### src/rtl/cnt_pkg.sv
// Shared types and defaults for the counter sequence monitor.
package cnt_pkg;
    typedef enum logic [1:0] {IDLE, SYNC, TRACK, ERR} mon_state_t;
    localparam int CNT_W      = 3;
    localparam int STAT_W_DEF = 8;
endpackage

### src/rtl/sat_ctr.sv
// Saturating event counter with synchronous reset and clear.
module sat_ctr #(
    parameter int STAT_W = cnt_pkg::STAT_W_DEF
) (
    input  logic              clk,
    input  logic              res,
    input  logic              clr,
    input  logic              inc,
    output logic [STAT_W-1:0] cnt
);
    always_ff @(posedge clk) begin
        if (res || clr) begin
            cnt <= '0;
        end else if (inc && (cnt != {STAT_W{1'b1}})) begin
            cnt <= cnt + 1'b1;
        end
    end
endmodule

### src/rtl/cnt_seq_monitor.sv
// Checks each step of an up/down counter against the enable/direction that
// produced it; reports lock, legal wraps, sequence errors and statistics.
//
// state | meaning
// IDLE  | first cycle after reset, only captures q/t/M
// SYNC  | counting consecutive good steps, errors never flagged
// TRACK | locked, mismatches are errors, wraps produce tc
// ERR   | error latched, waits for clr
module cnt_seq_monitor
    import cnt_pkg::*;
#(
    parameter int W        = CNT_W,
    parameter int SYNC_CYC = 2,
    parameter int STAT_W   = STAT_W_DEF
) (
    input  logic              clk,
    input  logic              res,
    input  logic              t,
    input  logic              M,
    input  logic [W-1:0]      q,
    input  logic              clr,
    output logic              locked,
    output logic              tc,
    output logic              err,
    output logic [W-1:0]      bad_q,
    output logic [W-1:0]      bad_exp,
    output logic [STAT_W-1:0] wrap_cnt,
    output logic [STAT_W-1:0] err_cnt
);
    localparam int           MCNT_W = $clog2(SYNC_CYC + 1);
    localparam logic [W-1:0] Q_MAX  = {W{1'b1}};

    mon_state_t        state, state_nxt;
    logic [W-1:0]      q_d, exp_q;
    logic              t_d, m_d;
    logic [MCNT_W-1:0] mcnt, mcnt_nxt;
    logic              match, wrap, err_set, tc_nxt;

    // W-bit arithmetic wraps naturally between 0 and 2**W-1
    always_comb begin
        exp_q = q_d;
        if (t_d) begin
            exp_q = m_d ? (q_d - 1'b1) : (q_d + 1'b1);
        end
    end

    assign match = (q == exp_q);
    assign wrap  = t_d && match && (m_d ? (q_d == '0) : (q_d == Q_MAX));

    always_comb begin
        state_nxt = state;
        mcnt_nxt  = mcnt;
        err_set   = 1'b0;
        tc_nxt    = 1'b0;
        if (clr) begin
            mcnt_nxt = '0;
            if (state != IDLE) begin
                state_nxt = SYNC;
            end
        end else begin
            case (state)
                IDLE: begin
                    state_nxt = SYNC;
                    mcnt_nxt  = '0;
                end
                SYNC: begin
                    if (!match) begin
                        mcnt_nxt = '0;
                    end else if (mcnt == MCNT_W'(SYNC_CYC - 1)) begin
                        state_nxt = TRACK;
                        mcnt_nxt  = '0;
                    end else begin
                        mcnt_nxt = mcnt + 1'b1;
                    end
                end
                TRACK: begin
                    if (!match) begin
                        state_nxt = ERR;
                        err_set   = 1'b1;
                    end else begin
                        tc_nxt = wrap;
                    end
                end
                ERR:     state_nxt = ERR;
                default: state_nxt = IDLE;
            endcase
        end
    end

    always_ff @(posedge clk) begin
        if (res) begin
            state   <= IDLE;
            mcnt    <= '0;
            q_d     <= '0;
            t_d     <= 1'b0;
            m_d     <= 1'b0;
            locked  <= 1'b0;
            tc      <= 1'b0;
            err     <= 1'b0;
            bad_q   <= '0;
            bad_exp <= '0;
        end else begin
            state  <= state_nxt;
            mcnt   <= mcnt_nxt;
            q_d    <= q;
            t_d    <= t;
            m_d    <= M;
            locked <= (state_nxt == TRACK);
            tc     <= tc_nxt;
            if (clr) begin
                err     <= 1'b0;
                bad_q   <= '0;
                bad_exp <= '0;
            end else if (err_set) begin
                err     <= 1'b1;
                bad_q   <= q;
                bad_exp <= exp_q;
            end
        end
    end

    // counters advance on the same edge that raises tc / err
    sat_ctr #(.STAT_W(STAT_W)) u_wrap_ctr (
        .clk (clk),
        .res (res),
        .clr (clr),
        .inc (tc_nxt),
        .cnt (wrap_cnt)
    );

    sat_ctr #(.STAT_W(STAT_W)) u_err_ctr (
        .clk (clk),
        .res (res),
        .clr (clr),
        .inc (err_set),
        .cnt (err_cnt)
    );
endmodule

### config.mk
export PLATFORM = asap7
export DESIGN_NAME = cnt_seq_monitor
export DESIGN_NICKNAME = d
export VERILOG_FILES = /design/src/rtl/cnt_pkg.sv /design/src/rtl/sat_ctr.sv /design/src/rtl/cnt_seq_monitor.sv
export SDC_FILE = /design/constraint.sdc
export NUM_CORES = 1
export LEC_CHECK = 0
export ABC_AREA = 1
export BUFFER_PORTS_ARGS = -buffer_cell BUFx2_ASAP7_75t_R
export CORE_ASPECT_RATIO = 1.25
export CORE_MARGIN = 1
export CORE_UTILIZATION = 40
export CORNER = BC
export DETAILED_ROUTE_END_ITERATION = 6
export PLACE_DENSITY_LB_ADDON = 0.25
export SLEW_MARGIN = 5
export SYNTH_ARGS = -nofsm -noshare
export SYNTH_HDL_FRONTEND = slang
export SYNTH_SLANG_ARGS = --single-unit
### constraint.sdc
# times in ps, capacitances in fF
create_clock -name clk -period 471 [get_ports clk]
set_input_delay 94.2 -clock clk [delete_from_list [all_inputs] [get_ports clk]]
set_output_delay 94.2 -clock clk [all_outputs]
set_load 0.5 [all_outputs]
; ---- Word level (Yosys, flattened, before mapping)
; Cells that the tools add are included.
[totals]
ff_bits = 34
inputBits = 8
output_inout_bits = 25
wordCells = 54
[classes]
add_sub_neg = 5
eq_ne = 9
n_mux = 18
reduce_logical = 10
[op_table]
columns = operator, n
row1 = "8-bit by 1-bit adder with 8-bit output, second input constant", 2
row2 = "8-bit inequality test, second input constant", 2
row3 = 2-bit two-way mux, 7
row4 = 2-bit case mux with 4 select lines, 1
row5 = 1-bit two-way mux, 7
row6 = "2-bit equality test, second input constant", 3
row7 = 3-bit two-way mux, 2
row8 = "2-bit by 1-bit equality test with 1-bit output, second input constant", 2
row9 = 1-bit logical AND, 4
row10 = 2-bit case mux with 2 select lines, 1
row11 = 2-bit nonzero test, 2
row12 = "3-bit by 1-bit adder with 3-bit output, second input constant", 1
row13 = 3-bit equality test, 1
row14 = "3-bit equality test, second input constant", 1
row15 = 3-bit logical NOT, 1
row16 = "3-bit by 1-bit subtractor with 3-bit output, second input constant", 1
row17 = "2-bit by 1-bit adder with 2-bit output, second input constant", 1
row18 = 2-bit logical NOT, 1
row19 = 2-bit OR reduction, 1
row20 = 1-bit logical OR, 1

; ---- Depth between registers and ports, before layout
; Gate-level depths: netlist of run 1.
[logic_depth]
word_depth = 10
depth_mapped = 11
depth_no_buf = 9

; ---- Hierarchy
; Synthesis of run 1 repeated with hierarchy kept, for this count alone.
[unflattened]
hier_cells = 246
hier_area_um2 = 30.239
[by_module_without_submodules]
columns = module, instances, cells_per_inst, area_each_um2
row1 = cnt_seq_monitor, 1, 126, 15.309
row2 = sat_ctr, 2, 60, 7.465

; ---- Least setup slack after synthesis of run 1
; No wires, ideal clock.
[synth_timing]
path_kind = input to register
from = in q[1]
to = reg bad_exp[1]
setup_ps = 14.9
arrival_time_ps = 217.0
t_required_ps = 456.1
path_slack_ps = 239.1
cell_stages = 8
path_cell_list = INVx1 > OAI21x1 > AOI21x1 > OAI21x1 > NAND2x2 > BUFx3 > OAI21x1 > AOI21x1
[synth_between]
elab_chain_cells = 4
[synth_lines]
columns = element, line
row1 = from (decl), cnt_seq_monitor.sv:20  ; input logic [W-1:0] q,
row2 = 3-bit equality test, cnt_seq_monitor.sv:47  ; assign match = (q == exp_q);
row3 = 1-bit two-way mux, cnt_seq_monitor.sv:77  ; if (!match) begin
row4 = 1-bit two-way mux, cnt_seq_monitor.sv:61  ; case (state)
row5 = 1-bit two-way mux, cnt_seq_monitor.sv:55  ; if (clr) begin
row6 = to (signal assigned), cnt_seq_monitor.sv:117  ; bad_exp <= exp_q;
row7 = to (decl), cnt_seq_monitor.sv:26  ; output logic [W-1:0] bad_exp,
; Every way passes these cells.
; A chain may end at the register's enable or synchronous reset.

; ---- Final worst setup path of run 1
[layout_timing]
from = reg q_d[1]
to = reg bad_q[0]
[layout_between]
elab_chain_cells = 7
word_cells_on_any_way = 8
[layout_lines]
columns = element, line
row1 = from (decl), cnt_seq_monitor.sv:34  ; logic [W-1:0] q_d, exp_q;
row2 = from (signal assigned), cnt_seq_monitor.sv:105  ; q_d <= q;
row3 = 3-bit by 1-bit adder with 3-bit output / 3-bit by 1-bit subtractor with 3-bit output (equally long branches), cnt_seq_monitor.sv:43  ; exp_q = m_d ? (q_d - 1'b1) : (q_d + 1'b1);
row4 = 3-bit two-way mux, cnt_seq_monitor.sv:43
row5 = 3-bit two-way mux *, cnt_seq_monitor.sv:42  ; if (t_d) begin
row6 = 3-bit equality test *, cnt_seq_monitor.sv:47
row7 = 1-bit two-way mux *, cnt_seq_monitor.sv:77
row8 = 1-bit two-way mux *, cnt_seq_monitor.sv:61
row9 = 1-bit two-way mux *, cnt_seq_monitor.sv:55
row10 = to (signal assigned), cnt_seq_monitor.sv:116  ; bad_q <= q;
row11 = to (decl), cnt_seq_monitor.sv:25  ; output logic [W-1:0] bad_q,
; Mark *: on every way between the ends. The rest lies on a longest branch, timed or not.

==> impl_metrics.toml, run 1 <==
[clock_network]
cts_sinks = 34
cts_made_buffers = 5
clock_latency_ps = 38
clkTransAtPathRegs_ps = 26
cts_setup_buffers = 0
root_buffer = "BUFx2"
htreeDepth = 2
clockBufferDepth = 2
cts_tree = "done"
cts-resized-gates = 0
ctsHoldBuffers = 0

[final_layout]
final_cell_area_sq_um = 35.2
fin_util_pct = 46.2
final_cell_count_no_fill = 336
diodes = 0
drive_gt1_share_pct = 28.0
final_net_count = 271
area_growth_syn_to_layout_pct = 13.5

[setup_path]
r2r_end = "bad_q[0]"
arrival_ps = 292
end_kind = "flip-flop"
start_kind = "flip-flop"
r2r_setup_slack_ps = 205
crit_fanout = 15
rr_worst_depth = 9
criticalPathCategory = "reg -> reg"
r2r-start = "q_d[1]"
crit_required_ps = 498

[timing]
finalSetupViolCount = 0
period_minus_slack_ps = 266
finClkSkew_ps = 4.01
worst_pin_slew_ps = 188
drv_slew = 0
fin_crit_sh_pct = 56.4
fmax_mhz = 3760
hold_violations = 0
final.setup.tns_ps = 0
max_slew_margin_pct = 41.4
rsz0062_at_grt = "false"

[die]
fp.dieH_um = 11.8
coreArea_sq_um = 76.1
fp.dieArea_sq_um = 117
rows = 36
io_pins = 33
start_util_pct = 40.7
die_w_um = 9.88

[placement]
dp.cells = 328
placed_cell_area_sq_um = 34.3
gp_congestion = 0.513
port_buffers = 32
place.detailed.hpwl_um = 376

[min_path]
hp-class = "reg -> reg"
hold_start = "mcnt[1]"
min_to = "mcnt[1]"
hold_depth = 1

[yosys]
synthesis.nets = 243
synth_ff_type = "DFFHQNx1"
synth_common_cells = "INVx1, DFFHQNx1, AOI21x1, OAI21x1, NOR2x1"
seq_area_frac_synth_pct = 32.0
ys_seq_elements = 34
yosys_warnings = 1
avgSynthCellArea_sq_um = 0.132
yosysMostFrequentCell = "INVx1"
netlist.top_cell.by_area = "DFFHQNx1"
synth_cell_types = 27
yosysTopAreaCellShare_pct = 32.0
synthArstFlopShare_pct = 0
synthCells = 235
netlist_area_sq_um = 31.0
synth_area_leaders = "DFFHQNx1, AOI21x1, NAND3x1"

[drt]
wl_m3_um = 229
maxUsedRoutingLayer = "M5"
wl_per_cell_um = 1.38
via_per_inst = 5.49
vias = 1845
wl_m4_um = 24
ant_nets = 0
drcViolationCount = 0
drtPass1Iterations = 3
drtIter0Drc = 15
wl_m2_um = 187
routed_wl_um = 462

[run_status]
outcome = "finished clean"

[global_route]
grt_start_max_net_pins = 23
track_usage_pct = 5.30
grt_pass1_wl_um = 803
grt_pass1_vias = 1886
grt-ovfl-total = 0

[run]
maxCapViolCount = 0

[pwr]
leakagePower_uw = 0.0206
ir_drop_mv = 2.17
p_per_area_nw_per_um2 = 6080
-- metrics by stage --
| stage | total power [uW] | setup WS [ps] | hold slack [ps] |
|---|---|---|---|
| 6_report | 214 | 205 | 36.3 |
| 5_1_grt | 221 | 192 | 38.0 |
| 4_1_cts | 216 | 203 | 36.2 |
| 3_5_place_dp | 136 | 193 | 35.4 |
| 3_3_place_gp | 136 | 195 | 34.0 |
| 2_1_floorplan | 135 | 239 | 33.1 |
-- layout by cell type, fill, tap and decap left out, drive strengths merged --
cell type / netlist / final
AND2: 5 / 5
AND3: 8 / 8
AND4: 1 / 1
AO21: 2 / 2
AOI21: 29 / 29
AOI211: 4 / 4
BUF: 11 / 39
DFFHQN: 34 / 34
INV: 44 / 45
NAND2: 14 / 14
NAND3: 18 / 18
NOR2: 22 / 22
NOR3: 4 / 4
OA21: 2 / 2
OAI21: 22 / 22
OR3: 1 / 1
XNOR2: 1 / 1
XOR2: 13 / 13
-- where the power goes --
| part | internal [uW] | total (uW) | switching [uW] |
|---|---|---|---|
| registers | 109 | 112 | 2.80 |
| clock network | 44.1 | 82.6 | 38.6 |
| logic | 7.02 | 19.9 | 12.9 |
| total | 160 | 214 | 54.3 |
-- metal layers --
metal	vias up	track usage [%]
M7	-	0
M6	0	0
M5	0	2.00
M4	24	1.97
M3	62	10.9
M2	961	10.9
M1	798	-
-- how the worst max path moves through the flow --
stage / start / end / cells past startpoint / slack [ps]
global placement: res / bad_exp[0] / 5 / 195
floorplan: q[1] / bad_exp[1] / 8 / 239
detailed placement: res / bad_exp[0] / 5 / 193
finish: q_d[1] / bad_q[0] / 9 / 205
global route: q_d[1] / bad_q[2] / 9 / 192
CTS: q_d[1] / bad_q[2] / 9 / 203
-- sequential cells by signal, indices dropped and copies added, names as in the netlist --
register and count:
m_d 1, q_d 3, err 1, state 2, bad_q 3, locked 1, tc 1, u_wrap_ctr.cnt 8
u_err_ctr.cnt 8, bad_exp 3, mcnt 2, t_d 1
-- area by class of cell --
class                           instances  area, sq um
Clock inverter                          1       0.0729
Timing Repair Buffer                   32         2.33
Sequential cell                        34         9.91
Inverter                               44         2.16
Clock buffer                            7        0.831
Tap cell                               72         2.10
Fill cell                             434         40.9
Multi-Input combinational cell        146         17.8
-- critical path, cell delays in order (launching register included) --
cell and delay (ps):
DFFHQNx1 69, INVx8 16, NOR3x2 14, OAI21x1 23, NAND2x2 14, NAND3x1 12, NAND2x1 13, AOI21x1 57
NOR2x1 19, AOI211x1 13
-- logic make-up (layout without fill, tap and decap cells) --
logic type	Yosys count	in the layout	share of synthesized area, %
simple gates	73	73	27.4
xor+xnor	14	14	7.29
buf+inv	55	84	10.7
flops	34	34	32.0
compound gates	59	59	22.7
No activity file was read; power rests on OpenSTA's default activity.
==> inputs of run 2 (changes only) <==
--- a/config.mk
+++ b/config.mk
@@ -5,7 +5,7 @@
 export SDC_FILE = /design/constraint.sdc
 export NUM_CORES = 1
 export LEC_CHECK = 0
-export ABC_AREA = 1
+export ABC_AREA = 0
 export BUFFER_PORTS_ARGS = -buffer_cell BUFx2_ASAP7_75t_R
 export CORE_ASPECT_RATIO = 1.25
 export CORE_MARGIN = 1
==> constraint.sdc (replaced) <==
# times in ps, capacitances in fF
create_clock -name clk -period 255 [get_ports clk]
set_input_delay 51 -clock clk [delete_from_list [all_inputs] [get_ports clk]]
set_output_delay 51 -clock clk [all_outputs]
set_load 0.5 [all_outputs]
==> run 2 against run 1 <==
  * Fmax grew 9.1%
  * Non-clock buffer count grew 9
  * Wire length shrank 3.5%
  * Final cell count shrank 9.5%
  * Die area shrank 12%
  * Utilization grew 2.7 points
  * First-iteration DRC count grew to 3.4 times the previous value
  * Register-to-register slack lost 190 ps
  * Global-route usage grew 0.37 points
  * Sequential power grew 82%
  * Setup slack lost 190 ps
==> impl_metrics.toml, run 2 <==
[placement]
gp_congestion = 0.508
place.detailed.hpwl_um = 345
port_buffers = 32
place_ws_ps = 3.22
placed_cell_area_sq_um = 30.7

[setup_path]
r2r_end = "bad_exp[1]"
rr_worst_depth = 7
slowest_delay_ps = 56
crit_required_ps = 286
r2r-start = "q_d[1]"
arrival_ps = 275
crit_path_top_delay_cell = "DFFHQNx1"
path_cells = "XNOR2x1 -> XNOR2x1 -> OR3x1 -> AO32x1 -> BUFx6f -> NAND2x1 -> OA211x2"
end_kind = "flip-flop"
cp_common_cell = "XNOR2x1"
r2r_setup_slack_ps = 11
start_kind = "flip-flop"
criticalPathCategory = "reg -> reg"
crit_fanout = 25
cp_top_family = "simple AND/OR/NAND/NOR gates"
path_buf_inv = 1

[drt]
vias = 1807
wl_m4_um = 27
wl_per_cell_um = 1.47
wl_m2_um = 177
drtPass1Iterations = 2
via_per_inst = 5.94
ant_nets = 0
wl_m3_um = 218
maxUsedRoutingLayer = "M5"
drcViolationCount = 0
drtIter0Drc = 51
routed_wl_um = 446

[pwr]
p_sw_uw = 92.2
power.internal_uw = 298
p_sw_share_pct = 23.6
finalPower_uw = 390
p_seq_share_pct = 52.4
clockPowerShare_pct = 37.6
p_per_area_nw_per_um2 = 12400
leakagePower_uw = 0.0198
ir_drop_mv = 2.75
combPwrFrac_pct = 10.0

[min_path]
hp-class = "in -> reg"
hold_depth = 2
min_to = "t_d"
hold_start = "t"

[die]
io_pins = 33
fp.dieArea_sq_um = 103
coreArea_sq_um = 64.5
fp.dieH_um = 11.1
start_util_pct = 41.2
die_w_um = 9.29
rows = 33

[yosys]
yosysTopAreaCellShare_pct = 37.3
yosysMostFrequentCell = "DFFHQNx1"
avgSynthCellArea_sq_um = 0.133
synth_area_leaders = "DFFHQNx1, OA211x2, INVx1"
synth_ff_type = "DFFHQNx1"
synthArstFlopShare_pct = 0
seq_area_frac_synth_pct = 37.3
netlist_area_sq_um = 26.6
netlist.top_cell.by_area = "DFFHQNx1"
synthCells = 199
yosys_warnings = 1
synthesis.nets = 207
ys_seq_elements = 34
synth_common_cells = "DFFHQNx1, INVx1, OA211x2, NOR2x1, OR3x1"
synth_cell_types = 31

[final_layout]
area_growth_syn_to_layout_pct = 18.7
layout_common_cells = "BUFx2, DFFHQNx1, INVx1, OA211x2"
layout_commonest_cell = "BUFx2"
final_net_count = 246
fin_util_pct = 48.9
final_cell_area_sq_um = 31.5
biggestRegsByFlops = "u_err_ctr.cnt (8), u_wrap_ctr.cnt (8)"
diodes = 0
drive_gt1_share_pct = 40.8

[timing]
period_minus_slack_ps = 244
fmax_mhz = 4100
max_slew_margin_pct = 74.0
rsz0062_at_grt = "false"
finalSetupViolCount = 0
drv_slew = 0
hold_violations = 0
fin_crit_sh_pct = 95.5
final.setup.tns_ps = 0
worst_pin_slew_ps = 83.3
fin_ws_ps = 11.4
finClkSkew_ps = 3.30

[global_route]
grt_pass1_wl_um = 752
grt_pass1_vias = 1705
track_usage_pct = 5.68
grt-ovfl-total = 0
grt_start_max_net_pins = 26

[clock_network]
clock_latency_ps = 38
root_buffer = "BUFx2"
cts-resized-gates = 0
cts_setup_buffers = 0
htreeDepth = 2
cts_sinks = 34
ctsHoldBuffers = 0
cts_made_buffers = 5
clkTransAtPathRegs_ps = 23
cts_tree = "done"
clockBufferDepth = 2

[run]
maxCapViolCount = 0

[run_status]
outcome = "finished clean"
==> run 2: power by group through the flow <==
stage          registers [uW]  clock network (uW)  logic (uW)
2_1_floorplan             212                   0        36.0
3_3_place_gp              212                   0        39.1
3_5_place_dp              213                   0        39.2
4_1_cts                   204                 150        39.2
5_1_grt                   205                 155        40.6
6_report                  204                 147        38.9
==> run 2: worst max-delay path by stage <==
stage                     startpoint          endpoint  slack (ps)  cells after the start
after global placement          q[1]        bad_exp[0]           4                      8
after detailed placement        q[1]        bad_exp[1]           3                      8
after floorplan               q_d[1]           mcnt[0]          33                      8
after global routing          q_d[1]  u_err_ctr.cnt[5]           4                      7
after CTS                     q_d[1]        bad_exp[1]          13                      7
final                         q_d[1]        bad_exp[1]          11                      7
==> run 2: kinds of logic after synthesis <==
family	count (synthesis)	synth area share [%]
AO/OA/AOI/OAI	47	23.2
XOR/XNOR	8	4.94
buffers and inverters	42	9.28
flip-flops	34	37.3
AND/OR/NAND/NOR	68	25.3
==> run 2: worst reg2reg max path: stages, from the launching register on <==
cell and delay [ps]:
DFFHQNx1 56, XNOR2x1 25, XNOR2x1 20, OR3x1 21, AO32x1 23, BUFx6f 20
NAND2x1 41, OA211x2 30
==> run 2: cell type report <==
class / instances / area, sq um
clock buffer: 7 / 0.831
timing repair buffer: 41 / 3.24
tap: 66 / 1.92
multi-input combinational: 123 / 14.2
inverter: 33 / 1.44
fill: 356 / 32.9
sequential: 34 / 9.91
==> run 2: metrics by stage <==
stage / hold slack [ps] / instances
global route: 18.9 / 304
finish: 21.6 / 304
global placement: 34.1 / 297
detailed placement: 34.6 / 297
CTS: 20.3 / 304
floorplan: 33.2 / 199
==> run 2: per-layer routing <==
metal / vias up / global-route usage [%]
M2: 959 / 11.6
M6: 0 / 0
M4: 25 / 1.78
M3: 66 / 11.2
M7: - / 0
M5: 0 / 3.19
M1: 757 / -
==> inputs of run 3 (changes only) <==
--- a/config.mk
+++ b/config.mk
@@ -16,4 +16,6 @@
 export SLEW_MARGIN = 5
 export SYNTH_ARGS = -nofsm -noshare
 export SYNTH_HDL_FRONTEND = slang
+export SYNTH_HIERARCHICAL = 1
+export SYNTH_MINIMUM_KEEP_SIZE = 0
 export SYNTH_SLANG_ARGS = --single-unit
==> run 3 against run 2 <==
  * The run now ends with setup timing unresolved
  * Global-route usage grew 0.091 points
  * Utilization is 4.2 points higher
  * Die area shrank 6.1%
  * Via count fell by 1.4%
  * Fmax fell by 8.8%
  * Sequential share of layout area fell by 0.37 points
  * Clock skew up 2.3 ps
  * Final cell count is 4.3% higher
==> impl_metrics.toml, run 3 <==
[drt]
routed_wl_um = 422
via_per_inst = 5.62
vias = 1782
ant_nets = 0
drcViolationCount = 0
drtIter0Drc = 55
wl_per_cell_um = 1.33
drtPass1Iterations = 4

[clock_network]
cts_made_buffers = 5
clockBufferDepth = 2
cts_tree = "done"
cts_sinks = 34
ctsHoldBuffers = 0
htreeDepth = 2
root_buffer = "BUFx2"
clkTransAtPathRegs_ps = 25
clock_latency_ps = 41

[global_route]
grt-ovfl-total = 0
track_usage_pct = 5.77
grt_pass1_wl_um = 697
grt_pass1_vias = 1672
grt_start_max_net_pins = 13

[pwr]
power.internal_uw = 356
finalPower_uw = 457
p_sw_share_pct = 22.1
ir_drop_mv = 3.77
p_per_area_nw_per_um2 = 14300
clockPowerShare_pct = 46.5
p_sw_uw = 101
p_seq_share_pct = 44.5
combPwrFrac_pct = 9.0
leakagePower_uw = 0.0218

[yosys]
ys_seq_elements = 34
netlist.top_cell.by_area = "DFFHQNx1"
synthesis.nets = 201
synth_comb_area_leader = "simple AND/OR/NAND/NOR gates"
avgSynthCellArea_sq_um = 0.127
yosys_warnings = 34
seq_area_frac_synth_pct = 40.4
synth_common_cells = "INVx1, DFFHQNx1, OR3x1, AND3x1, OAI21x1"
synth_compound_area_share_pct = 19.5
netlist_area_sq_um = 24.6
yosysMostFrequentCell = "INVx1"
synth_cell_types = 29
yosys.area_share.simple_pct = 25.0
synth-adder-area-share_pct = 0
synth_area_leaders = "DFFHQNx1, INVx1, OAI21x1"
synth_ff_type = "DFFHQNx1"
synth_xor_area_share_pct = 5.28
yosysTopAreaCellShare_pct = 40.4
synthArstFlopShare_pct = 0
synthCells = 193

[placement]
port_buffers = 32
dp.cells = 306
gp_congestion = 0.540
place_ws_ps = -38.1
place.detailed.hpwl_um = 321

[die]
io_pins = 33
fp.dieArea_sq_um = 96.9
die_w_um = 9.01
start_util_pct = 40.8
rows = 32
fp.dieH_um = 10.8
coreArea_sq_um = 60.2

[timing]
rsz0062_at_grt = "true"
fin_ws_ps = -12.3
finClkSkew_ps = 5.55
max_slew_margin_pct = 84.6
period_minus_slack_ps = 267
fmax_mhz = 3740
hold_violations = 0
finalSetupViolCount = 7
worst_pin_slew_ps = 49.2
drv_slew = 0
fin_crit_sh_pct = 105

[setup_path]
start_kind = "flip-flop"
criticalPathCategory = "reg -> reg"
crit_fanout = 3
r2r_setup_slack_ps = -12
end_kind = "flip-flop"
rr_worst_depth = 10
crit_required_ps = 281
arrival_ps = 293

[final_layout]
fill_cells = 330
final_cell_count_no_fill = 317
diodes = 0
area_growth_syn_to_layout_pct = 30.1
multi_input_area_sq_um = 12.3
final_net_count = 260
layout_common_cells = "BUFx2, INVx1, DFFHQNx1, BUFx3, OR3x1"
fin_util_pct = 53.1
biggestRegsByFlops = "u_err_ctr/cnt (8), u_wrap_ctr/cnt (8)"
register_area_sq_um = 9.93
layout_commonest_cell = "BUFx2"
drive_gt1_share_pct = 41.9

[min_path]
hp-class = "in -> reg"
hold_depth = 2

[run]
maxCapViolCount = 0

[run_status]
outcome = "finished with violations"
violations = "setup timing"
## run 3: cell types whose count changed in the layout (fill, tap and decap cells not counted), sizes merged, moves of 2 or more
cell and change:
OR2 -7, AOI21 -2, OR3 +6, NOR3 -3, AND3 +5, OR5 -3, AO32 +2, INV +6
OA21 -2, OAI21 +6, AOI211 +2, BUF +18, OA211 -5, AO31 -5
## run 3: final timing paths
| path | from | to |
|---|---|---|
| worst max-delay path | q_d[1] | u_wrap_ctr/cnt[7] |
| worst min-delay path | t | t_d |
| worst max register to register | q_d[1] | u_wrap_ctr/cnt[7] |
| worst min register to register | mcnt[1] | mcnt[1] |
## run 3: critical path, cell delays in order (launching register included)
cell and delay (ps):
DFFHQNx1 45, XOR2x2 24, XNOR2x1 18, OR4x1 24
AO32x1 25, OR3x1 24, INVx1 10, INVx1 10
OR4x2 37, OR3x1 25, AOI211x1 12
## run 3: area by class of cell
type | instances | share of cell area (%)
Clock buffer | 7 | 3.88
Clock inverter | 1 | 0.228
Inverter | 38 | 5.29
Multi-Input combinational cell | 114 | 38.5
Sequential cell | 34 | 31.1
Tap cell | 64 | 5.84
Timing Repair Buffer | 59 | 15.2
## run 3: power by group through the flow
stage,Sequential [uW],Combinational [uW],Clock [uW]
5_1_grt,203,42.8,219
3_3_place_gp,211,40.3,0
6_report,203,41.0,212
4_1_cts,203,40.8,214
3_5_place_dp,211,40.4,0
2_1_floorplan,211,26.8,0
## run 3: logic make-up after synthesis
family | after synthesis
buf+inv | 45
compound gates | 41
simple gates | 65
flops | 34
xor+xnor | 8
## run 3: repair_timing
| action | in CTS | in global routing |
|---|---|---|
| resized for setup | 5 | 1 |
| pin swaps | 3 | 3 |
| endpoints found under the setup margin | 10 | 10 |
| setup buffers | 3 | 0 |
## run 3: metal layers
layer | track usage (%) | wire length (um) | vias up
M4 | 2.23 | 36 | 23
M7 | 0 | 0 | -
M1 | - | - | 762
M2 | 12.1 | 169 | 920
M3 | 11.2 | 193 | 77
M5 | 2.79 | 22 | 0
M6 | 0 | 0 | 0
## run 3: metrics by stage
step           cell area, sq um  hold WS (ps)  setup TNS [ps]
3_3_place_gp               30.2          34.7            -312
4_1_cts                    31.9          20.7           -58.6
5_1_grt                    32.0          19.7            -124
2_1_floorplan              24.6          32.5            -285
3_5_place_dp               30.2          34.0            -323
6_report                   32.0          21.9           -53.0
